## src/rtl/avg_sched_pkg.sv

```systemverilog
// Shared widths, defaults and per-channel state type for the multi-channel
// leaky-integrator averager / peak tracker.
package avg_sched_pkg;

   localparam int NBITS   = 16;
   localparam int ABITS   = 8;
   localparam int ACC_W   = NBITS + ABITS;
   localparam int NCH_DEF = 4;

   localparam logic [NBITS-1:0] MAX_INIT_DEF = 16'd5;

   // Channel-select width; a single channel still needs a 1-bit select.
   function automatic int ch_w(input int n);
      return (n > 1) ? $clog2(n) : 1;
   endfunction

   localparam int CH_W = ch_w(NCH_DEF);

   typedef struct packed {
      logic [ACC_W-1:0] acc;
      logic [NBITS-1:0] max;
   } ch_state_t;

endpackage

```

## src/rtl/avg_update.sv

```systemverilog
// One leaky-integrator / decaying-peak step for a single channel.
// Everything is unsigned; the accumulator wraps modulo 2^ACC_W.
module avg_update
   import avg_sched_pkg::*;
(
   input  logic [ACC_W-1:0] acc_i,
   input  logic [NBITS-1:0] max_i,
   input  logic [NBITS-1:0] amp_i,
   output logic [ACC_W-1:0] acc_o,
   output logic [NBITS-1:0] max_o,
   output logic [NBITS-1:0] avg_o
);

   always_comb begin
      acc_o = acc_i + ACC_W'(amp_i) - (acc_i >> ABITS);
      max_o = (amp_i > max_i) ? amp_i : max_i - (max_i >> ABITS);
      avg_o = acc_o[ACC_W-1:ABITS];
   end

endmodule

```

## src/rtl/avg_channel_scheduler.sv

```systemverilog
// Round-robin time-multiplexing of one avg_update datapath over NCH channels,
// with per-update result strobes and a registered random-access read port.
module avg_channel_scheduler
   import avg_sched_pkg::*;
#(
   parameter  int               NCH      = NCH_DEF,
   parameter  logic [NBITS-1:0] MAX_INIT = MAX_INIT_DEF,
   localparam int               SEL_W    = ch_w(NCH)
) (
   input  logic                   clk,
   input  logic                   rst,
   input  logic [NCH-1:0]         s_valid,
   output logic [NCH-1:0]         s_ready,
   input  logic [NCH*NBITS-1:0]   s_data,
   input  logic [NCH-1:0]         clr_ch,
   input  logic [SEL_W-1:0]       rd_ch,
   output logic [NBITS-1:0]       rd_avg,
   output logic [NBITS-1:0]       rd_max,
   output logic                   upd_valid,
   output logic [SEL_W-1:0]       upd_ch,
   output logic [NBITS-1:0]       upd_avg,
   output logic [NBITS-1:0]       upd_max
);

   ch_state_t        state_q [NCH];
   logic [SEL_W-1:0] ptr_q;
   logic             s1_valid_q;
   logic [SEL_W-1:0] s1_ch_q;
   logic [NBITS-1:0] s1_amp_q;

   logic             upd_valid_q;
   logic [SEL_W-1:0] upd_ch_q;
   logic [NBITS-1:0] upd_avg_q, upd_max_q;
   logic [NBITS-1:0] rd_avg_q, rd_max_q;

   logic             gnt_vld;
   logic [SEL_W-1:0] gnt_ch;
   logic [SEL_W:0]   start_idx, sum_idx;
   logic [2*NCH-1:0] dbl_valid;
   logic [NCH-1:0]   rot_valid;
   logic [SEL_W-1:0] rot_off;

   ch_state_t        cur_st;
   logic [ACC_W-1:0] acc_d;
   logic [NBITS-1:0] max_d, avg_d;

   // Arbiter: rotate so ptr+1 sits at bit 0, take the lowest set bit, un-rotate.
   // NOTE: every always_comb output gets a default first so no latch is inferred.
   always_comb begin
      gnt_vld   = 1'b0;
      rot_off   = '0;
      s_ready   = '0;
      start_idx = (ptr_q == SEL_W'(NCH-1)) ? '0 : {1'b0, ptr_q} + (SEL_W+1)'(1);
      dbl_valid = {s_valid, s_valid} >> start_idx;
      rot_valid = dbl_valid[NCH-1:0];
      for (int k = NCH-1; k >= 0; k--) begin
         if (rot_valid[k]) begin
            gnt_vld = 1'b1;
            rot_off = SEL_W'(k);
         end
      end
      sum_idx = start_idx + {1'b0, rot_off};
      if (sum_idx >= (SEL_W+1)'(NCH)) sum_idx = sum_idx - (SEL_W+1)'(NCH);
      gnt_ch = sum_idx[SEL_W-1:0];
      for (int i = 0; i < NCH; i++) s_ready[i] = gnt_vld && (gnt_ch == SEL_W'(i));
   end

   // The previous stage-1 write has already landed, so back-to-back samples on
   // one channel see fresh state without forwarding.
   assign cur_st = state_q[s1_ch_q];

   avg_update u_update (
      .acc_i (cur_st.acc),
      .max_i (cur_st.max),
      .amp_i (s1_amp_q),
      .acc_o (acc_d),
      .max_o (max_d),
      .avg_o (avg_d)
   );

   // NOTE: the channel state array is small flop storage, so it is reset like
   // any other register rather than treated as an un-resettable RAM.
   always_ff @(posedge clk) begin
      if (rst) begin
         ptr_q       <= SEL_W'(NCH-1);
         s1_valid_q  <= 1'b0;
         s1_ch_q     <= '0;
         s1_amp_q    <= '0;
         upd_valid_q <= 1'b0;
         upd_ch_q    <= '0;
         upd_avg_q   <= '0;
         upd_max_q   <= '0;
         rd_avg_q    <= '0;
         rd_max_q    <= '0;
         for (int i = 0; i < NCH; i++) state_q[i] <= '{acc: '0, max: MAX_INIT};
      end else begin
         s1_valid_q <= gnt_vld;
         if (gnt_vld) begin
            s1_ch_q  <= gnt_ch;
            s1_amp_q <= s_data[gnt_ch*NBITS +: NBITS];
            ptr_q    <= gnt_ch;
         end

         // A clear on the channel being written wins over the update.
         for (int i = 0; i < NCH; i++) begin
            if (clr_ch[i])
               state_q[i] <= '{acc: '0, max: MAX_INIT};
            else if (s1_valid_q && (s1_ch_q == SEL_W'(i)))
               state_q[i] <= '{acc: acc_d, max: max_d};
         end

         upd_valid_q <= s1_valid_q;
         if (s1_valid_q) begin
            upd_ch_q  <= s1_ch_q;
            upd_avg_q <= clr_ch[s1_ch_q] ? '0 : avg_d;
            upd_max_q <= clr_ch[s1_ch_q] ? MAX_INIT : max_d;
         end

         if (int'(rd_ch) < NCH) begin
            rd_avg_q <= state_q[rd_ch].acc[ACC_W-1:ABITS];
            rd_max_q <= state_q[rd_ch].max;
         end else begin
            rd_avg_q <= '0;
            rd_max_q <= '0;
         end
      end
   end

   assign upd_valid = upd_valid_q;
   assign upd_ch    = upd_ch_q;
   assign upd_avg   = upd_avg_q;
   assign upd_max   = upd_max_q;
   assign rd_avg    = rd_avg_q;
   assign rd_max    = rd_max_q;

endmodule

```

## config.mk

```make
export PLATFORM = asap7
export DESIGN_NAME = avg_channel_scheduler
export DESIGN_NICKNAME = d
export VERILOG_FILES = /design/src/rtl/avg_sched_pkg.sv /design/src/rtl/avg_update.sv /design/src/rtl/avg_channel_scheduler.sv
export SDC_FILE = /design/constraint.sdc
export NUM_CORES = 1
export LEC_CHECK = 0
export BUFFER_PORTS_ARGS = -buffer_cell BUFx2_ASAP7_75t_R
export CORE_MARGIN = 1.2
export CORE_UTILIZATION = 35
export CORNER = TC
export DETAILED_ROUTE_END_ITERATION = 10
export PLACE_DENSITY = 0.6
export SLEW_MARGIN = 5
export SYNTH_ARGS = -nofsm -noshare
export SYNTH_HDL_FRONTEND = slang
export SYNTH_SLANG_ARGS = --single-unit
```

## constraint.sdc

```tcl
# times in ps, capacitances in fF
create_clock -name clk -period 1260 [get_ports clk]
set_input_delay 63 -clock clk [delete_from_list [all_inputs] [get_ports clk]]
set_output_delay 63 -clock clk [all_outputs]
set_load 5 [all_outputs]
```

==> out/qor.yml, run 1 <==
final_cell_mix: "249 x DFFHQNx1, 221 x INVx1, 162 x OAI22x1"
post_cts_resized: 0
async_flop_share_pct: 0
setup_violations: 0
critPathCaptureType: "flop"
cts_inserted_buffers: 16
wl_per_cell_um: 2.76
drt_first_pass_iters: 4
fillers: 2926
p_total_w: 0.00103
fp.dieArea_um2: 755
peakVddDrop_uv: 2020
holdBufCountCts: 0
antenna_left: 0
crit_arrival_ps: 904
cts_tree: "built"
fin_crit_ps: 833
grt_usage_pct: 8.24
clock_sinks: 250
hp-class: "primary input to flop"
max_freq_mhz: 1200
start_util_pct: 35.5
die_width_um: 27.5
synth_seq_cells: 250
ys.warnings.count: 1
drtIter0Drc: 284
outcome: "finished clean"
register_area_um2: 72.9
crit_fanout: 84
yosysUniqueCellTypes: 45
worst-path-buf-inv: 2
dp_hpwl_mm: 3.63
postPlaceCellArea_um2: 226
rsz0062_at_grt: "no"
root_buffer: "BUFx8"
required_ps: 1331
wl_m3_mm: 2.43
top_layer: "M5"
layout_commonest_cell: "DFFHQNx1"
drc: 0
finalHoldViolations: 0
final_max_slew_viol_count: 0
finClkSkew_ps: 11.6
htree_levels: 1
power_density_mw_per_mm2: 4440
netlist_top_cells_area: "DFFHQNx1 33%, OAI22x1 11%, OA211x2 7.8%"
synth_flop_cell: "DFFHQNx1"
cp_slowest_stage_delay_ps: 141
area_growth_pct: 5.71
postSynthCellCount: 1711
drv_cap: 0
gp_congestion: 0.556
grt_pass1_vias: 14000
setup-tns-final_ps: 0
p_leak_nw: 197
max_slew_margin_pct: 14.3
synth_area_per_cell_um2: 0.129
dp.cells: 1916
post-cts-setup-buffers: 0
syn_nets: 1805
clock_latency_ps: 91
portBuffers: 146
m2_length_mm: 2.29
post-synth-top-area-fraction_pct: 33.1
routed_wl_mm: 5.37
synth-seq-area-share_pct: 33.1
worst_pin_slew_ps: 274
grt_pass1_wl_mm: 8.01
crit_path_start_kind: "flop"
diodes: 0
core-area_um2: 621
yosys.area.top_type: "DFFHQNx1"
viasPerCell: 8.05
crit_type: "flop to flop"
cpLargestDelayFamily: "compound AO/OA/AOI/OAI gates"
path_cells: "BUFx6f, OA211x2, AOI21x1, INVx1, FAx1, XOR2x2, AND4x1, AO221x1, AO211x2, AO21x1, AND4x1, AO21x1, XNOR2x2, OAI22x1, AND2x2"
multi_input_area_um2: 125
drive_above_1_share_pct: 38.6
die_h_um: 27.5
grt_max_degree: 85
vias: 15700
overflow: 0
wl_m4_um: 567
clkTransAtPathRegs_ps: 18
ioPinCount: 147
finalNonFillerCells: 1945
worst_path_max_delay_cell: "DFFHQNx3"
period_share_pct: 66.1
fin_area_um2: 233
rows: 92
synth_area_um2: 220
fin_nets: 1845
clockBufferDepth: 3
registers in the layout, indices dropped and copies added, names as in the netlist, named ones only:
signal,count
upd_valid,1
rd_avg,16
s1_amp_q,16
upd_ch,2
upd_max,16
s1_ch_q,2
state_q,160
ptr_q,2
upd_avg,16
s1_valid_q,1
rd_max,16
final cells by class:
class                      instances  area share (%)
multi-input combinational       1095            53.9
sequential                       250            31.3
timing repair buffer             161            5.22
inverter                         227            4.31
clock buffer                      21            2.39
tap                              184            2.30
clock inverter                     7           0.589
per-layer routing:
layer / vias up / track usage (%)
M4: 82 / 2.53
M3: 928 / 15.7
M1: 5925 / -
M6: 0 / 0
M7: - / 0
M2: 8717 / 20.7
M5: 0 / 1.22
Yosys cell counts (all sizes together), types with 6 or more instances:
cell type	count
AO22	16
OA211	148
XNOR2	47
AO221	6
OA21	82
AOI22	8
AOI21	14
AND2	108
AND4	11
OR2	24
INV	227
AO32	12
BUF	139
XOR2	25
NOR2	64
AND3	15
NAND2	130
FA	18
OR3	47
MAJ	22
OAI21	7
OAI22	162
AO211	10
AO21	91
DFFHQN	250
worst paths after layout:
| check | startpoint | endpoint | slack, ps | cells after the start |
|---|---|---|---|---|
| setup / recovery | flop | upd_avg[12]$_SDFFE_PP0P_ | 427 | 15 |
| hold / removal | rst | upd_max[2]$_SDFFE_PP0P_ | 17 | 2 |
| setup reg to reg | flop | upd_avg[12]$_SDFFE_PP0P_ | 427 | 15 |
| hold reg to reg | state_q[0][19]$_SDFFCE_PN0P_ | state_q[0][19]$_SDFFCE_PN0P_ | 52 | 1 |
per-stage QoR:
stage | worst slack (ps) | util [%] | hold WS (ps)
2_1_floorplan | 469 | - | 50.7
3_3_place_gp | 457 | 36.3 | 51.9
3_5_place_dp | 449 | 36.3 | 51.9
4_1_cts | 448 | 37.4 | 13.5
5_1_grt | 398 | 37.5 | 14.2
6_report | 427 | 37.5 | 16.9
power breakdown:
part | total, W | switching (W) | internal, W
sequential | 0.000297 | 0.0000254 | 0.000272
combinational | 0.000550 | 0.000312 | 0.000238
clock | 0.000186 | 0.0000902 | 0.0000955
total | 0.00103 | 0.000428 | 0.000606
kinds of logic (layout without fill, tap and decap cells):
family	after synthesis	in the layout	share of synthesized area [%]
buffers and inverters	366	416	9.96
AO/OA/AOI/OAI	571	571	32.0
AND/OR/NAND/NOR	412	412	16.7
adder cells (fa/ha/maj)	40	40	2.98
flip-flops	250	250	33.1
XOR/XNOR	72	72	5.25
Power figures use the tool's default switching activity.
==> inputs of run 2 (changes only) <==
--- a/config.mk
+++ b/config.mk
@@ -10,7 +10,7 @@
 export CORE_UTILIZATION = 35
 export CORNER = TC
 export DETAILED_ROUTE_END_ITERATION = 10
-export PLACE_DENSITY = 0.6
+export PLACE_DENSITY = 0.61
 export SLEW_MARGIN = 5
 export SYNTH_ARGS = -nofsm -noshare
 export SYNTH_HDL_FRONTEND = slang
==> constraint.sdc (replaced) <==
# times in ps, capacitances in fF
create_clock -name clk -period 720 [get_ports clk]
set_input_delay 36 -clock clk [delete_from_list [all_inputs] [get_ports clk]]
set_output_delay 36 -clock clk [all_outputs]
set_load 5 [all_outputs]
==> run 2 against run 1 <==
Core utilization up 0.23 points; clock skew is 0.55 ps lower; combinational power rose by 77%; worst hold slack worse by 14 ps; non-clock buffer count is 13 higher; global-route usage about the same; design area up 0.62%; worst setup slack got worse by 400 ps; fmax rose by 20%; critical path type unchanged; critical endpoint unchanged.
==> out/qor.yml, run 2 (synthesized netlist as in run 1, its figures left out) <==
overflow: 0
rsz0062_at_grt: "no"
m2_length_mm: 2.30
fin_nets: 1858
fp.dieArea_um2: 755
layout_commonest_cell: "DFFHQNx1"
htree_levels: 1
root_buffer: "BUFx8"
clkTransAtPathRegs_ps: 21
clock_sinks: 250
crit_fanout: 57
crit_arrival_ps: 766
wl_m4_um: 574
period_share_pct: 96.6
place_ws_ps: 32.5
grt_pass1_wl_mm: 7.99
required_ps: 790
clockBufferDepth: 3
power_density_mw_per_mm2: 7820
rows: 92
setup_violations: 0
grt_max_degree: 77
start_util_pct: 35.5
top_register: "state_q"
portBuffers: 146
p_leak_nw: 200
cts_tree: "built"
crit_path_start_kind: "flop"
wl_m3_mm: 2.41
cts_inserted_buffers: 16
drive_above_1_share_pct: 39.1
setup_slack_ps: 24.4
fin_crit_ps: 696
ioPinCount: 147
finClkSkew_ps: 11.1
final_max_slew_viol_count: 0
hp-class: "primary input to flop"
area_growth_pct: 6.36
drc: 0
p_total_w: 0.00183
grt_pass1_vias: 14000
peakVddDrop_uv: 3900
max_freq_mhz: 1440
core-area_um2: 621
outcome: "finished clean"
dp.cells: 1928
largest_reg_flops: 160
setup-tns-final_ps: 0
fillers: 2898
critPathCaptureType: "flop"
fin_area_um2: 234
vias: 15700
grt_usage_pct: 8.21
routed_wl_mm: 5.36
drv_cap: 0
antenna_left: 0
r2r_slack_ps: 24
dp_hpwl_mm: 3.73
worst_pin_slew_ps: 248
diodes: 0
drtIter0Drc: 413
drt_first_pass_iters: 4
gp_congestion: 0.563
clock_latency_ps: 89
max_slew_margin_pct: 22.5
finalNonFillerCells: 1958
post-cts-setup-buffers: 0
postPlaceCellArea_um2: 227
die_h_um: 27.5
crit_type: "flop to flop"
die_width_um: 27.5
final_cell_mix: "249 x DFFHQNx1, 221 x INVx1, 162 x OAI22x1"
wl_per_cell_um: 2.74
viasPerCell: 8.04
finalHoldViolations: 0
-- run 2: cell count changes in the layout (fill, tap and decap cells not counted), sizes merged --
| cell | change |
|---|---|
| BUF | +17 |
| CKINVDC | -2 |
| INV | -2 |
-- run 2: worst paths after layout --
check | start | to | cells past startpoint
max reg2reg | flop | upd_avg[12]$_SDFFE_PP0P_ | 14
min | rst | upd_max[2]$_SDFFE_PP0P_ | 3
max | flop | upd_avg[12]$_SDFFE_PP0P_ | 14
min reg2reg | state_q[0][25]$_SDFFCE_PN0P_ | state_q[0][25]$_SDFFCE_PN0P_ | 1
-- run 2: metrics by stage --
stage                     utilization (%)  hold slack, ps
after CTS                            37.7          0.0424
after global routing                 37.7            1.28
final                                37.7            3.11
after floorplan                         -            42.3
after global placement               36.6            51.8
after detailed placement             36.6            52.2
-- run 2: timing repair --
action                                 in CTS  in global routing
resized for setup                           0                  0
setup endpoints to repair                   0                  1
endpoints found under the hold margin       7                  0
hold buffers                                1                  0
-- run 2: routing by layer --
layer	share of wire (%)	global-route usage, %	up-vias
M2	43	21.3	8752
M1	-	-	5952
M7	0	0	-
M3	45	15.4	947
M6	0	0	0
M4	11	2.39	84
M5	1.3	1.01	0
-- run 2: report_power, final --
| part | internal (W) | switching [W] |
|---|---|---|
| registers | 0.000476 | 0.0000405 |
| clock network | 0.000185 | 0.000153 |
| logic | 0.000421 | 0.000555 |
| total | 0.00108 | 0.000749 |
-- run 2: worst max-delay path, stage by stage (launching register included) --
cell	delay [ps]
DFFHQNx3	74
BUFx6f	42
OA211x2	57
NOR2x1	27
INVx1	22
FAx1	144
AO221x1	53
OA31x2	28
OA211x2	35
AO21x2	34
OR3x1	32
AO21x1	22
XNOR2x2	39
OAI22x1	18
AND2x2	26
-- run 2: cell type report --
class	count	area, um2	area share, %
Sequential cell	250	72.9	31.1
Tap cell	184	5.37	2.29
Clock buffer	25	6.30	2.69
Timing Repair Buffer	174	13.6	5.81
Multi-Input combinational cell	1095	125	53.5
Clock inverter	3	0.598	0.255
Inverter	227	10.0	4.28
==> inputs of run 3 (changes only) <==
--- a/config.mk
+++ b/config.mk
@@ -6,6 +6,7 @@
 export NUM_CORES = 1
 export LEC_CHECK = 0
 export BUFFER_PORTS_ARGS = -buffer_cell BUFx2_ASAP7_75t_R
+export CORE_ASPECT_RATIO = 1.2
 export CORE_MARGIN = 1.2
 export CORE_UTILIZATION = 35
 export CORNER = TC
==> constraint.sdc (replaced) <==
# times in ps, capacitances in fF
create_clock -name clk -period 620 [get_ports clk]
set_input_delay 31 -clock clk [delete_from_list [all_inputs] [get_ports clk]]
set_output_delay 31 -clock clk [all_outputs]
set_load 5 [all_outputs]
==> run 3 against run 2 <==
Worst setup slack got worse by 25 ps; routed wire length increased by 1.5%; the run now ends with negative setup slack unresolved; design area is 3.0% higher; largest power group unchanged; via count increased by 0.58%; first-iteration DRC count is 10% lower; die area hardly changed; clock power increased by 9.2%; critical endpoint is now state_q[3][38]$_SDFFCE_PN0P_; combinational power up 27%; sequential power increased by 16%.
==> out/qor.yml, run 3 (synthesized netlist as in run 1, its figures left out) <==
hp-class: "primary input to flop"
finalHoldViolations: 0
clockBufferDepth: 3
viasPerCell: 7.77
grt_max_degree: 73
die_h_um: 29.9
drtIter0Drc: 371
drt_first_pass_iters: 4
p_total_w: 0.00221
crit_arrival_ps: 685
place_ws_ps: -9.95
grt_pass1_wl_mm: 8.09
crit_fanout: 16
required_ps: 684
gp_congestion: 0.555
critPathCaptureType: "flop"
cp_slowest_stage_delay_ps: 73
diodes: 0
vias: 15800
clock_sinks: 250
final_max_slew_viol_count: 0
core-area_um2: 623
setup_slack_ps: -0.691
grt_usage_pct: 8.33
routed_wl_mm: 5.44
outcome: "finished with violations"
layout_commonest_cell: "DFFHQNx1"
p_leak_nw: 210
clock_latency_ps: 85
fillers: 2941
drv_cap: 0
portBuffers: 146
peakVddDrop_uv: 3000
fin_nets: 1920
antenna_left: 0
final_cell_mix: "249 x DFFHQNx1, 215 x INVx1, 162 x OAI22x1"
wl_per_cell_um: 2.67
drc: 0
clkTransAtPathRegs_ps: 19
overflow: 0
crit_type: "flop to flop"
period_share_pct: 100
rows: 101
worst_path_max_delay_cell: "DFFHQNx3"
rsz0062_at_grt: "yes"
max_slew_margin_pct: 19.3
start_util_pct: 35.4
failed_checks: "negative setup slack"
largest_reg_flops: 160
fp.dieArea_um2: 756
drive_above_1_share_pct: 41.8
worst_pin_slew_ps: 258
root_buffer: "BUFx8"
finClkSkew_ps: 7.87
max_freq_mhz: 1610
grt_pass1_vias: 14300
dp_hpwl_mm: 3.77
die_width_um: 25.3
top_register: "state_q"
htree_levels: 1
ioPinCount: 147
crit_path_start_kind: "flop"
fin_crit_ps: 621
power_density_mw_per_mm2: 9170
setup_violations: 2
area_growth_pct: 9.58
path_cells: "BUFx12f, BUFx12f, BUFx12f, NAND2x1, OA211x2, AO21x2, FAx1, BUFx3, XOR2x2, AO221x1, OA31x2, OA211x2, AO21x2, OA211x2, OR3x1, XNOR2x2, OAI22x1"
cts_tree: "built"
cts_inserted_buffers: 15
run 3: routing by layer:
layer / vias to the layer above / global-route usage, % / wire length [um]
M4: 88 / 1.92 / 483
M6: 0 / 0 / 0
M5: 0 / 1.22 / 99
M7: - / 0 / 0
M2: 8785 / 20.1 / 2210
M3: 879 / 17.1 / 2640
M1: 6074 / - / -
run 3: stage by stage:
stage	hold slack, ps	cells	utilization, %	setup TNS [ps]	area (um2)
after floorplan	37.3	1711	-	-1419	221
after global placement	51.9	1978	37.0	-9.26	231
after detailed placement	52.0	1978	37.0	-85.0	231
after CTS	3.10	2015	38.2	0	238
after global routing	4.13	2036	38.7	-58.7	241
final	5.60	2036	38.7	-1.29	241
run 3: power by group:
| group | total (W) | switching, W | internal [W] |
|---|---|---|---|
| sequential | 0.000600 | 0.0000471 | 0.000552 |
| clock | 0.000369 | 0.000175 | 0.000194 |
| combinational | 0.00124 | 0.000669 | 0.000575 |
run 3: final cells by class:
class                   instances  area [um2]  share of cell area [%]
clock inverters                 3       0.773                   0.320
inverters                     227        10.1                    4.19
flip-flops and latches        250        72.9                    30.2
multi-input cells            1095         126                    52.1
clock buffers                  22        5.64                    2.34
well taps                     202        5.89                    2.44
repair buffers                237        20.2                    8.39
run 3: worst max-delay path, delay by kind of cell (launching register included):
| kind | cells | cell delay (ps) |
|---|---|---|
| and+or+nand+nor | 2 | 38 |
| DFF | 1 | 73 |
| buffers and inverters | 4 | 102 |
| xor gates and xnor gates | 2 | 70 |
| AOI/OAI and AO/OA | 8 | 244 |
| adders and majority gates | 1 | 59 |
run 3: what timing repair did:
item,4_1_cts,5_1_grt
endpoints found under the setup margin,33,43
setup buffers,11,17
cloned,0,3
gates resized for setup,0,28
pin swaps,8,14
hold buffers,1,0
hold endpoints to repair,7,0
run 3: path summary, 6_finish.rpt:
| path | start | depth (start not counted) | endpoint | slack, ps |
|---|---|---|---|---|
| worst max-delay path | flop | 17 | state_q[3][38]$_SDFFCE_PN0P_ | -0.7 |
| worst min-delay path | rst | 3 | flop | 6 |
| worst max register to register | flop | 17 | state_q[3][38]$_SDFFCE_PN0P_ | -0.7 |
| worst min register to register | state_q[3][22]$_SDFFCE_PN0P_ | 1 | state_q[3][22]$_SDFFCE_PN0P_ | 52 |
